[src/rtl/mult_div_unit.sv]
// Iterative multiply/divide unit with HI/LO registers.
// Performs one shift-add or restoring-subtract step per cycle, then applies signs in a fix-up cycle.
module mult_div_unit #(
    parameter int unsigned WIDTH = 32
) (
    input  logic             clk,
    input  logic             rst_n,
    input  logic             start_i,
    input  logic [2:0]       op_i,
    input  logic [WIDTH-1:0] a_i,
    input  logic [WIDTH-1:0] b_i,
    output logic             busy_o,
    output logic             done_o,
    output logic [WIDTH-1:0] hi_o,
    output logic [WIDTH-1:0] lo_o
);

    localparam int unsigned CntW = (WIDTH > 1) ? $clog2(WIDTH) : 1;

    typedef enum logic [1:0] {StIdle, StRun, StFix} state_e;

    state_e            state_q;
    logic [CntW-1:0]   cnt_q;
    logic              busy_q, done_q;
    logic              is_div_q, neg_q, rem_neg_q, dbz_q;
    logic [WIDTH-1:0]  opa_q, acc_q, lo_acc_q;
    logic [WIDTH-1:0]  hi_q, lo_q;

    logic              a_neg, b_neg;
    logic [WIDTH-1:0]  a_mag, b_mag;
    logic [WIDTH:0]    mul_sum, div_shift, div_diff;
    logic [WIDTH-1:0]  acc_d, lo_acc_d;
    logic [2*WIDTH-1:0] prod, prod_fix;
    logic [WIDTH-1:0]  quo_fix, rem_fix, fix_hi, fix_lo;

    always_comb begin
        // op_i[0] clear selects the signed variants (MULT/DIV)
        a_neg = ~op_i[0] & a_i[WIDTH-1];
        b_neg = ~op_i[0] & b_i[WIDTH-1];
        a_mag = a_neg ? (~a_i + WIDTH'(1)) : a_i;
        b_mag = b_neg ? (~b_i + WIDTH'(1)) : b_i;

        mul_sum   = {1'b0, acc_q} + (lo_acc_q[0] ? {1'b0, opa_q} : '0);
        div_shift = {acc_q, lo_acc_q[WIDTH-1]};
        div_diff  = div_shift - {1'b0, opa_q};

        if (is_div_q) begin
            if (!div_diff[WIDTH]) begin
                acc_d    = div_diff[WIDTH-1:0];
                lo_acc_d = {lo_acc_q[WIDTH-2:0], 1'b1};
            end else begin
                acc_d    = div_shift[WIDTH-1:0];
                lo_acc_d = {lo_acc_q[WIDTH-2:0], 1'b0};
            end
        end else begin
            acc_d    = mul_sum[WIDTH:1];
            lo_acc_d = {mul_sum[0], lo_acc_q[WIDTH-1:1]};
        end

        prod     = {acc_q, lo_acc_q};
        prod_fix = neg_q ? (~prod + (2*WIDTH)'(1)) : prod;
        // Divide by zero must yield all ones regardless of operand signs
        quo_fix  = dbz_q ? '1 : (neg_q ? (~lo_acc_q + WIDTH'(1)) : lo_acc_q);
        rem_fix  = rem_neg_q ? (~acc_q + WIDTH'(1)) : acc_q;
        fix_hi   = is_div_q ? rem_fix : prod_fix[2*WIDTH-1:WIDTH];
        fix_lo   = is_div_q ? quo_fix : prod_fix[WIDTH-1:0];
    end

    always_ff @(posedge clk or negedge rst_n) begin
        if (!rst_n) begin
            state_q   <= StIdle;
            cnt_q     <= '0;
            busy_q    <= 1'b0;
            done_q    <= 1'b0;
            is_div_q  <= 1'b0;
            neg_q     <= 1'b0;
            rem_neg_q <= 1'b0;
            dbz_q     <= 1'b0;
            opa_q     <= '0;
            acc_q     <= '0;
            lo_acc_q  <= '0;
            hi_q      <= '0;
            lo_q      <= '0;
        end else begin
            done_q <= 1'b0;
            case (state_q)
                StIdle: begin
                    if (start_i) begin
                        case (op_i)
                            3'b000, 3'b001, 3'b010, 3'b011: begin
                                state_q   <= StRun;
                                busy_q    <= 1'b1;
                                cnt_q     <= CntW'(WIDTH - 1);
                                is_div_q  <= op_i[1];
                                neg_q     <= a_neg ^ b_neg;
                                rem_neg_q <= a_neg;
                                dbz_q     <= (b_i == '0);
                                acc_q     <= '0;
                                opa_q     <= op_i[1] ? b_mag : a_mag;
                                lo_acc_q  <= op_i[1] ? a_mag : b_mag;
                            end
                            3'b100:  hi_q <= a_i;
                            3'b101:  lo_q <= a_i;
                            default: ;
                        endcase
                    end
                end
                StRun: begin
                    acc_q    <= acc_d;
                    lo_acc_q <= lo_acc_d;
                    if (cnt_q == '0) begin
                        state_q <= StFix;
                    end else begin
                        cnt_q <= cnt_q - CntW'(1);
                    end
                end
                StFix: begin
                    hi_q    <= fix_hi;
                    lo_q    <= fix_lo;
                    done_q  <= 1'b1;
                    busy_q  <= 1'b0;
                    state_q <= StIdle;
                end
                default: state_q <= StIdle;
            endcase
        end
    end

    assign busy_o = busy_q;
    assign done_o = done_q;
    assign hi_o   = hi_q;
    assign lo_o   = lo_q;

endmodule

[config.mk]
export PLATFORM = asap7
export DESIGN_NAME = mult_div_unit
export DESIGN_NICKNAME = d
export VERILOG_FILES = /design/src/rtl/mult_div_unit.sv
export SDC_FILE = /design/constraint.sdc
export NUM_CORES = 1
export LEC_CHECK = 0
export BUFFER_PORTS_ARGS = -buffer_cell BUFx2_ASAP7_75t_R
export CAP_MARGIN = 20
export CORE_MARGIN = 1
export CORE_UTILIZATION = 35
export CORNER = BC
export CTS_BUF_LIST = BUFx8_ASAP7_75t_R
export DETAILED_ROUTE_END_ITERATION = 6
export HOLD_SLACK_MARGIN = 5.0
export SLEW_MARGIN = 20
export SYNTH_ARGS = -nofsm -noshare
export SYNTH_HDL_FRONTEND = slang
export SYNTH_SLANG_ARGS = --single-unit
[constraint.sdc]
# times in ps, capacitances in fF
create_clock -name clk -period 970 [get_ports clk]
set_input_delay 48.5 -clock clk [delete_from_list [all_inputs] [get_ports clk]]
set_output_delay 48.5 -clock clk [all_outputs]
set_load 1 [all_outputs]
==> qor.csv, run 1 <==
stage;metric;value;unit
worst_setup_path;WP data arrival;527;ps
cells_and_area;multi-input logic area;199;sq um
route;final wirelength;9.23;mm
place;gpl congestion;0.613;
floorplan;Std-Cell Core Area;808;sq um
floorplan;die height;30.6;microns
worst_setup_path;Crit Path Max Fanout;30;
floorplan;die extent in x;30.6;microns
synth;async set-reset flop share out of synthesis;100;%
power_and_ir_drop;peak supply drop;2790;uV
power_and_ir_drop;Clk network pwr share;5.8;%
place;Placement Setup Slack;511;ps
timing;Max Fclk;2090;MHz
timing;Max Slew Vio Count;0;
power_and_ir_drop;Net Sw Frac;43.9;%
run_status;status;finished, final reports clean;
clock_network;clock tree buffer depth;2;
timing;final setup TNS;0;ps
synth;Synth top area share;22.9;%
grt;GRT busiest layer;M2;
timing;final worst slack;492;ps
clock_network;Clk Latency, worst-skew pair;56;ps
worst_setup_path;Reg2Reg Depth;10;
synth;Mean Syn Cell Area;0.122;sq um
worst_hold_path;Worst Hold Class;in2async;
synth;register area share after synthesis;22.9;%
route;total number of vias;24439;
cells_and_area;diode count;0;
cells_and_area;area grow syn2layout;6.88;%
grt;M4 Use GR;3.31;%
timing;unrepaired setup endpoints after global routing;no;
route;1st-iter DRT viols;608;
clock_network;Num CTS Buffers;17;
grt;grt total ovfl;0;
worst_setup_path;FF-to-FF setup slack;492;ps
clock_network;Post-CTS Setup Bufs;0;
power_and_ir_drop;Comb power frac;73.8;%
place;area of placed instances;299;sq um
timing;hold_ws;7.26;ps
floorplan;row count;105;
route;vias per inst;8.83;
flow_run;max-cap viol count;0;
timing;Rel. slew slack;23.8;%
worst_setup_path;launch point of the worst reg-to-reg path;acc_q[6];
clock_network;clock root buffer master;BUFx8;
cells_and_area;post-route cell area;306;sq um
route;drt drc;0;
cells_and_area;final net count;2563;
synth;synthesized area;286;sq um
cells_and_area;fraction of layout cells with a size suffix above 1;41.6;%
power_and_ir_drop;pwr/cell area;12300;nW/um^2
route;DRT antenna net count;0;
clock_network;clock sink total;173;
synth;most common flop cell mapped by yosys;DFFASRHQNx1;
clock_network;CTS tree;done;
clock_network;CTS clk-pin slew, worst paths;16;ps
grt;number of global-route vias before repair;20483;
grt;first-pass GRT wire length;13.0;mm
cells_and_area;Fill cells;3983;
worst_setup_path;kind of critical path;reg2reg;
worst_setup_path;Data required, critical path;1018;ps
timing;Hold Vio Cnt, Final;0;
grt;M3 usage;23.0;%
worst_setup_path;Worst setup EP type;flip-flop;
clock_network;# hold bufs at CTS;0;
timing;Tcrit/Tclk final;49.3;%
synth;post-synthesis cell count;2336;
route;router iterations before antenna repair;5;
synth;distinct cell type count of the synthesized netlist;47;
power_and_ir_drop;Seq pwr share;20.4;%
place;DP Wirelength;6.97;mm
synth;Yosys reg bits;173;
power_and_ir_drop;Pint;0.00212;W
grt;M2 GRT Util;27.2;%
timing;final setup fails;0;
floorplan;I/O pin cnt;136;
grt;largest net degree at the start of global routing;116;
cells_and_area;sequential cell area;65.6;sq um
place;I/O Buffers;135;
worst_setup_path;Reg-to-Reg End;acc_q[0];
power_and_ir_drop;NetSw;0.00166;W
synth;Syn. warnings;1;
timing;Clock Skew;5.37;ps
timing;Min Clock Period, post-route;478;ps
clock_network;Clock H-tree levels;4;
timing;Slew @ Worst Pin;244;ps
floorplan;Starting Density;35.4;%
synth;synth top area cells;DFFASRHQNx1 (23%), XNOR2x2 (12%), AO21x1 (7.6%);
worst_setup_path;CP Launch Type;flip-flop;
synth;largest area contributor in the netlist;DFFASRHQNx1;
power_and_ir_drop;P_leak;187;nW
floorplan;die area;936;sq um
route;wire per inst;3.34;microns
clock_network;CTS resizes;0;
grt;all-layer global routing usage;11.5;%
[stage by stage]
step | std cells | utilization (%) | power (W)
2_1_floorplan | 2508 | - | 0.00315
3_3_place_gp | 2730 | 36.9 | 0.00351
3_5_place_dp | 2731 | 37.0 | 0.00352
4_1_cts | 2763 | 37.7 | 0.00374
5_1_grt | 2767 | 37.8 | 0.00387
6_report | 2767 | 37.8 | 0.00377
[worst max-delay path, stage by stage (launching register included)]
cell and delay, ps:
DFFASRHQNx1 87, INVx1 31, AO22x1 28, AO32x1 31, OA21x2 23, OA211x2 27
OR5x1 40, NAND3x1 90, AND2x2 34, XNOR2x2 25, AO222x2 30
[power groups by stage]
stage          logic [W]  registers (W)  clock network, W
2_1_floorplan    0.00257       0.000572                 0
3_3_place_gp     0.00274       0.000767                 0
3_5_place_dp     0.00275       0.000771                 0
4_1_cts          0.00275       0.000764          0.000221
5_1_grt          0.00286       0.000781          0.000229
6_report         0.00279       0.000770          0.000219
[synthesized netlist by cell type (78+ instances only)]
library cell  number
OA21x2           186
OA211x2          109
XNOR2x2          222
DFFASRHQNx1      173
AND2x2           144
NOR2x1            87
OR3x1            119
NAND2x1          128
BUFx2            180
AND3x1            78
INVx1            171
AO21x1           249
[state kept, by name (all words and copies together), names as in the netlist, 2 cells and up]
register / count
acc_q: 32
opa_q: 32
cnt_q: 5
lo_o: 32
lo_acc_q: 32
state_q: 2
hi_o: 32
[final cells by class]
cell class | count | area share (%)
multi-input combinational | 1802 | 65.1
sequential | 173 | 21.4
timing repair buffer | 152 | 4.02
tap | 263 | 2.51
tie | 173 | 2.47
inverter | 172 | 2.47
clock inverter | 15 | 0.987
clock buffer | 17 | 0.973
[layer usage]
layer	wire, microns	part of all wire (%)
M3	4480	49
M7	0	0
M5	269	2.9
M2	3400	37
M6	2	0.022
M4	1070	12
[cells in the final DEF, fill, tap and decap left out, drive strengths merged, types with 41 or more instances in the layout]
master / count
AND2: 144
AND3: 78
AO21: 250
AOI21: 41
BUF: 169
DFFASRHQN: 173
INV: 180
NAND2: 128
NOR2: 87
OA21: 186
OA211: 109
OR2: 65
OR3: 119
TIEHI: 173
XNOR2: 226
XOR2: 45
[logic make-up (layout without fill, tap and decap cells)]
kind of cell	after synthesis	in the layout	synth area share, %
AND/OR/NAND/NOR	744	744	23.8
flip-flops	173	173	22.9
other	1	173	0.0153
buffers and inverters	360	356	7.47
XOR/XNOR	271	271	15.2
adder cells (fa/ha/maj)	26	26	1.24
AO/OA/AOI/OAI	761	761	29.3
[worst max path at each step]
stage	end	slack [ps]	startpoint
after CTS	acc_q[8]	509	acc_q[6]
after floorplan	acc_q[23]	522	lo_acc_q[0]
after global routing	acc_q[0]	487	acc_q[6]
final	acc_q[0]	492	acc_q[6]
after detailed placement	acc_q[8]	511	acc_q[6]
after global placement	acc_q[8]	513	acc_q[0]
No activity file was read; power rests on OpenSTA's default activity.
==> run 2, diff against run 1 <==
Settings changed: ABC_AREA set to 1.
Clock period 970 ps to 420 ps, I/O delays scaled along.
==> run 2 against run 1 <==
  * Synthesized cell count up 18%
  * Critical path depth up 5
  * Setup slack worse by 460 ps
  * Core utilization up 0.79 points
  * Critical path type unchanged
  * Largest cell class unchanged
  * Highest routed layer is now M7
==> qor.csv, run 2 <==
stage;metric;value;unit;change
grt;number of global-route vias before repair;22132;;+8.1%
synth;post-synthesis cell count;2764;;+18%
worst_setup_path;Data required, critical path;459;ps;-560 ps
cells_and_area;final net count;3142;;+23%
worst_setup_path;Crit Path Max Fanout;28;;-6.7%
synth;largest area contributor in the netlist;DFFASRHQNx1;;
timing;final worst slack;26.8;ps;-465 ps
synth;Mean Syn Cell Area;0.113;sq um;-8.0%
synth;Synth top cells by count;INVx1 (396), NOR2x1 (312), NAND2x1 (294);;
worst_setup_path;Setup crit end;acc_q[3];;
route;drt drc;0;;unchanged
synth;most frequent cell after synthesis;INVx1;;
timing;Min Clock Period, post-route;393;ps;-85.2 ps
grt;grt total ovfl;0;;unchanged
clock_network;CTS clk-pin slew, worst paths;21;ps;+5 ps
worst_setup_path;kind of critical path;reg2reg;;
cells_and_area;area grow syn2layout;9.56;%;
synth;Syn. warnings;1;;unchanged
power_and_ir_drop;Clk network pwr share;6.2;%;+0.4 points
place;DP Wirelength;7.76;mm;+11%
worst_setup_path;Worst setup EP type;flip-flop;;
timing;Rel. slew slack;32.4;%;+8.7 points
clock_network;Clk Latency, worst-skew pair;59;ps;+3 ps
floorplan;I/O pin cnt;136;;unchanged
route;total number of vias;25981;;+6.3%
worst_setup_path;WP data arrival;432;ps;-95 ps
clock_network;Clock H-tree levels;4;;unchanged
floorplan;Std-Cell Core Area;884;sq um;+9.3%
place;I/O Buffers;135;;unchanged
floorplan;die height;31.8;microns;+4.1%
worst_setup_path;Reg2Reg Depth;15;;+5
synth;async set-reset flop share out of synthesis;100;%;unchanged
timing;Clock Skew;8.02;ps;+2.65 ps
synth;most common flop cell mapped by yosys;DFFASRHQNx1;;
route;vias per inst;7.73;;-12%
timing;hold_ws;7.95;ps;+0.688 ps
power_and_ir_drop;Pint;0.00384;W;+82%
cells_and_area;Fill cells;4690;;+18%
cells_and_area;fraction of layout cells with a size suffix above 1;24.6;%;-17 points
clock_network;clock sink total;173;;unchanged
timing;unrepaired setup endpoints after global routing;no;;
worst_setup_path;Reg-to-Reg End;acc_q[3];;
worst_setup_path;launch point of the worst reg-to-reg path;lo_acc_q[31];;
power_and_ir_drop;Seq pwr share;17.9;%;-2.5 points
cells_and_area;diode count;0;;unchanged
timing;Max Slew Vio Count;0;;unchanged
synth;register area share after synthesis;21.1;%;-1.9 points
place;gpl congestion;0.619;;+0.86%
worst_hold_path;Worst Hold Class;in2reg;;
worst_setup_path;crit path launch;lo_acc_q[31];;
grt;all-layer global routing usage;11.4;%;-0.16 points
floorplan;row count;110;;+4.8%
synth;distinct cell type count of the synthesized netlist;43;;-8.5%
cells_and_area;commonest non-fill, non-tap cell in the layout;INVx1;;
timing;Tcrit/Tclk final;93.6;%;+44 points
synth;Synth top area share;21.1;%;-1.9 points
worst_setup_path;CP Launch Type;flip-flop;;
timing;Slew @ Worst Pin;216;ps;-27.8 ps
place;Placement Setup Slack;62.4;ps;-449 ps
power_and_ir_drop;P_leak;193;nW;+3.2%
clock_network;Post-CTS Setup Bufs;0;;unchanged
route;router iterations before antenna repair;4;;-1
clock_network;CTS tree;done;;
route;final wirelength;9.61;mm;+4.1%
grt;largest net degree at the start of global routing;87;;-25%
floorplan;die area;1010;sq um;+8.3%
timing;final setup fails;0;;unchanged
run_status;status;finished, final reports clean;;
clock_network;clock root buffer master;BUFx8;;
synth;synth top area cells;DFFASRHQNx1 (21%), AOI21x1 (9.1%), NOR2x1 (8.8%);;
floorplan;Starting Density;35.2;%;-0.14 points
clock_network;clock tree buffer depth;2;;unchanged
timing;final setup TNS;0;ps;unchanged
worst_setup_path;FF-to-FF setup slack;27;ps;-465 ps
timing;Hold Vio Cnt, Final;0;;unchanged
clock_network;Num CTS Buffers;17;;unchanged
floorplan;die extent in x;31.8;microns;+4.1%
cells_and_area;final core occ;38.6;%;+0.79 points
power_and_ir_drop;pwr/cell area;24600;nW/um^2;+99%
power_and_ir_drop;NetSw;0.00456;W;+180%
power_and_ir_drop;Comb power frac;75.9;%;+2.1 points
synth;synthesized area;311;sq um;+8.9%
flow_run;max-cap viol count;0;;unchanged
synth;Yosys reg bits;173;;unchanged
route;wire per inst;2.86;microns;-14%
power_and_ir_drop;peak supply drop;7820;uV;+180%
timing;Max Fclk;2540;MHz;+22%
route;1st-iter DRT viols;521;;-14%
cells_and_area;commonest cells after routing, fill and taps aside;INVx1 (394), NOR2x1 (311), NAND2x1 (294), AO21x1 (267), AOI21x1 (244);;
grt;first-pass GRT wire length;13.9;mm;+6.4%
power_and_ir_drop;Net Sw Frac;54.3;%;+10 points
route;DRT antenna net count;0;;unchanged
-- run 2: cell count changes in the layout (fill, tap and decap cells not counted), sizes merged, moves of 37 or more --
cell   before  now
INV       180  419
NOR2       87  324
AOI21      41  244
XNOR2     226   33
NAND2     128  307
OAI21      39  214
OR3       119    8
OA211     109    0
BUF       169  271
XOR2       45  113
OR2        65    5
OA21      186  132
AOI22       4   41
-- run 2: worst min-delay path by stage --
| stage | slack (ps) | end | depth (start not counted) | startpoint |
|---|---|---|---|---|
| 2_1_floorplan | 4 | acc_q[0] | 0 | rst_n |
| 3_3_place_gp | 30 | hi_o[27] | 1 | rst_n |
| 3_5_place_dp | 30 | hi_o[17] | 1 | rst_n |
| 4_1_cts | 5 | lo_o[8] | 4 | a_i[8] |
| 5_1_grt | 6 | hi_o[9] | 4 | rst_n |
| 6_report | 8 | lo_o[26] | 4 | a_i[26] |
-- run 2: layout make-up --
cell class	count	area [sq um]	share of cell area, %
Sequential cell	173	65.6	19.2
Tie cell	173	7.57	2.22
Multi-Input combinational cell	2038	216	63.2
Timing Repair Buffer	254	19.3	5.66
Clock inverter	15	3.50	1.03
Inverter	413	18.4	5.40
Clock buffer	17	2.97	0.872
Tap cell	276	8.05	2.36
-- run 2: what timing repair did --
| action | 4_1_cts | 5_1_grt |
|---|---|---|
| hold buffers | 85 | 0 |
| hold endpoints to repair | 122 | 0 |
| resized for setup | 0 | 0 |
-- run 2: power groups by stage --
stage / combinational, W / clock, W / sequential, W
after floorplan: 0.00582 / 0 / 0.00123
after global placement: 0.00628 / 0 / 0.00151
after detailed placement: 0.00629 / 0 / 0.00151
after CTS: 0.00633 / 0.000524 / 0.00150
after global routing: 0.00661 / 0.000545 / 0.00152
final: 0.00638 / 0.000520 / 0.00151
-- run 2: critical path, stage by stage (launching register included) --
cell	delay, ps
DFFASRHQNx1	63
NAND2x1	24
INVx1	15
FAx1	30
INVx1	13
NOR2x1	15
OAI21x1	12
OAI21x1	19
NAND2x1	14
AOI21x1	12
OAI21x1	10
NAND2x2	38
INVx5	24
NAND2x1	27
AOI21x1	12
OAI21x1	10
-- run 2: logic make-up (layout without fill, tap and decap cells) --
logic type	Yosys count	in the layout	share of synthesized area, %
AOI/OAI and AO/OA	946	946	33.1
and+or+nand+nor	943	943	28.5
buffers and inverters	552	699	9.66
DFF	173	173	21.1
xor gates and xnor gates	146	146	7.57
adders and majority gates	3	3	0.173
other	1	173	0.0140
-- run 2: per-stage QoR --
stage | total power [W] | instances | area, sq um
after global placement | 0.00779 | 3242 | 329
after CTS | 0.00835 | 3359 | 341
after global routing | 0.00868 | 3359 | 341
after floorplan | 0.00705 | 2936 | 319
final | 0.00841 | 3359 | 341
after detailed placement | 0.00781 | 3242 | 329
-- run 2: layer usage --
metal  GRT usage, %  vias to the layer above  wire length [microns]
M5             2.12                        2                    191
M7                0                        -                      1
M1                -                     9438                      -
M4             2.94                      144                    995
M3             23.1                     1677                   4730
M6                0                        2                      0
M2             27.2                    14718                   3690
==> run 3, diff against run 2 <==
Settings changed: BUFFER_PORTS_ARGS -buffer_cell BUFx2_ASAP7_75t_R to -buffer_cell BUFx4_ASAP7_75t_R.
==> run 3 against run 2 <==
  * Total power up 0.39%
  * Clock skew down 2.5 ps
  * Hold slack better by 2.7 ps
  * Clock-buffer cell count unchanged
  * Combinational power increased by 0.9%
  * Critical path type unchanged
  * Global-route usage shrank 0.17 points
  * Routed wire length decreased by 1.1%
==> qor.csv, run 3 (synthesized netlist as in run 2, its figures left out) <==
stage;metric;value;unit;change
run_status;status;finished, final reports clean;;
cells_and_area;area grow syn2layout;10.3;%;
floorplan;Std-Cell Core Area;884;sq um;unchanged
cells_and_area;post-route cell area;344;sq um;+0.67%
timing;Rel. slew slack;32.7;%;+0.32 points
route;WL M2;3.75;mm;+1.7%
cells_and_area;commonest cells after routing, fill and taps aside;INVx1 (393), NOR2x1 (311), NAND2x1 (294), AO21x1 (267), AOI21x1 (244);;
worst_setup_path;kind of critical path;reg2reg;;
grt;largest net degree at the start of global routing;78;;-10%
worst_setup_path;Crit Path Max Fanout;28;;unchanged
timing;final setup TNS;0;ps;unchanged
cells_and_area;diode count;0;;unchanged
timing;Slew @ Worst Pin;215;ps;-1.02 ps
cells_and_area;final net count;3126;;-0.51%
place;Post-Place Cells;3242;;unchanged
clock_network;clock sink total;173;;unchanged
worst_hold_path;Worst Hold Class;in2reg;;
worst_setup_path;Worst setup EP type;flip-flop;;
flow_run;max-cap viol count;0;;unchanged
route;DRT antenna net count;0;;unchanged
clock_network;CTS tree;done;;
power_and_ir_drop;pwr/cell area;24600;nW/um^2;-0.28%
worst_setup_path;WP data arrival;414;ps;-18 ps
timing;Hold Vio Cnt, Final;0;;unchanged
grt;number of global-route vias before repair;21801;;-1.5%
cells_and_area;multi-input logic area;216;sq um;unchanged
power_and_ir_drop;Power Total;0.00844;W;+0.39%
cells_and_area;fraction of layout cells with a size suffix above 1;24.2;%;-0.39 points
cells_and_area;commonest non-fill, non-tap cell in the layout;INVx1;;
place;DP Wirelength;7.71;mm;-0.63%
route;router iterations before antenna repair;5;;+1
timing;Max Fclk;2670;MHz;+4.8%
route;final wirelength;9.50;mm;-1.1%
clock_network;Clock H-tree levels;4;;unchanged
floorplan;die height;31.8;microns;unchanged
route;M4 wire len;866;microns;-13%
floorplan;die extent in x;31.8;microns;unchanged
cells_and_area;Final Instance Count excl. Fillers;3342;;-0.51%
clock_network;clock root buffer master;BUFx8;;
timing;Clock Skew;5.51;ps;-2.51 ps
timing;final setup fails;0;;unchanged
clock_network;CTS resizes;0;;unchanged
grt;all-layer global routing usage;11.2;%;-0.17 points
clock_network;Num CTS Buffers;17;;unchanged
floorplan;row count;110;;unchanged
place;area of placed instances;333;sq um;+1.2%
timing;final worst slack;44.8;ps;+18.0 ps
route;drt drc;0;;unchanged
grt;grt total ovfl;0;;unchanged
timing;Tcrit/Tclk final;89.3;%;-4.3 points
timing;unrepaired setup endpoints after global routing;no;;
clock_network;Clk Latency, worst-skew pair;57;ps;about the same
grt;first-pass GRT wire length;13.7;mm;-1.5%
cells_and_area;sequential cell area;65.6;sq um;unchanged
timing;Max Slew Vio Count;0;;unchanged
cells_and_area;Fill cells;4691;;+0.021%
route;wire per inst;2.84;microns;-0.58%
place;gpl congestion;0.618;;-0.11%
floorplan;I/O pin cnt;136;;unchanged
floorplan;Starting Density;35.2;%;unchanged
route;total number of vias;25812;;-0.65%
route;M3 WL post-DR;4.69;mm;-0.89%
clock_network;clock tree buffer depth;2;;unchanged
route;1st-iter DRT viols;462;;-11%
worst_setup_path;FF-to-FF setup slack;45;ps;+18 ps
place;Placement Setup Slack;69.9;ps;+7.45 ps
route;vias per inst;7.72;;-0.15%
place;I/O Buffers;135;;unchanged
power_and_ir_drop;peak supply drop;8150;uV;+4.2%
worst_setup_path;Data required, critical path;459;ps;about the same
clock_network;CTS clk-pin slew, worst paths;18;ps;-3 ps
power_and_ir_drop;P_leak;198;nW;+2.3%
floorplan;die area;1010;sq um;unchanged
worst_setup_path;CP Launch Type;flip-flop;;
timing;Min Clock Period, post-route;375;ps;-18.0 ps
==> run 3: through the flow <==
step / hold slack, ps / utilization [%]
detailed placement: 37.9 / 37.6
floorplan: 4.10 / -
CTS: 5.69 / 38.9
finish: 10.7 / 38.9
global placement: 37.7 / 37.6
global route: 5.90 / 38.9
==> run 3: layout make-up <==
cell class	instances	area share, %
Timing Repair Buffer	238	6.43
Tap cell	276	2.34
Sequential cell	173	19.1
Multi-Input combinational cell	2038	62.8
Inverter	413	5.36
Clock inverter	14	0.887
Clock buffer	17	0.866
Tie cell	173	2.20
==> run 3: path summary, 6_finish.rpt <==
kind,end,start,depth (start not counted)
min,lo_o[18],a_i[18],4
max reg2reg,acc_q[27],lo_acc_q[31],15
min in group asynchronous,hi_o[8],rst_n,5
min reg2reg,cnt_q[3],cnt_q[3],1
max,acc_q[27],lo_acc_q[31],15
max in group asynchronous,acc_q[11],rst_n,5
==> run 3: per-layer routing <==
layer	up-vias	share of wire [%]	track usage [%]
M2	14725	39	27.4
M1	9405	-	-
M3	1530	49	22.8
M7	-	0	0
M4	150	9.1	2.26
M6	0	0	0
M5	2	2.1	2.07
==> run 3: power by group <==
part           internal [W]  switching, W
Sequential         0.000981      0.000494
Clock              0.000217      0.000304
Combinational       0.00269       0.00375
Total               0.00389       0.00455
==> run 3: critical path, cell delays in order (launching register included) <==
cell,delay (ps)
DFFASRHQNx1,63
NAND2x1,24
INVx1,14
FAx1,30
INVx1,13
NOR2x1,14
OAI21x1,12
OAI21x1,18
NAND2x1,14
AOI21x1,11
OAI21x1,10
NAND2x2,33
INVx5,21
AOI21x1,22
AOI21x1,14
OAI21x1,10
==> run 3: timing repair <==
action,CTS,global route
endpoints found under the setup margin,0,0
setup buffers,0,0
hold buffers,68,1
endpoints found under the hold margin,121,1
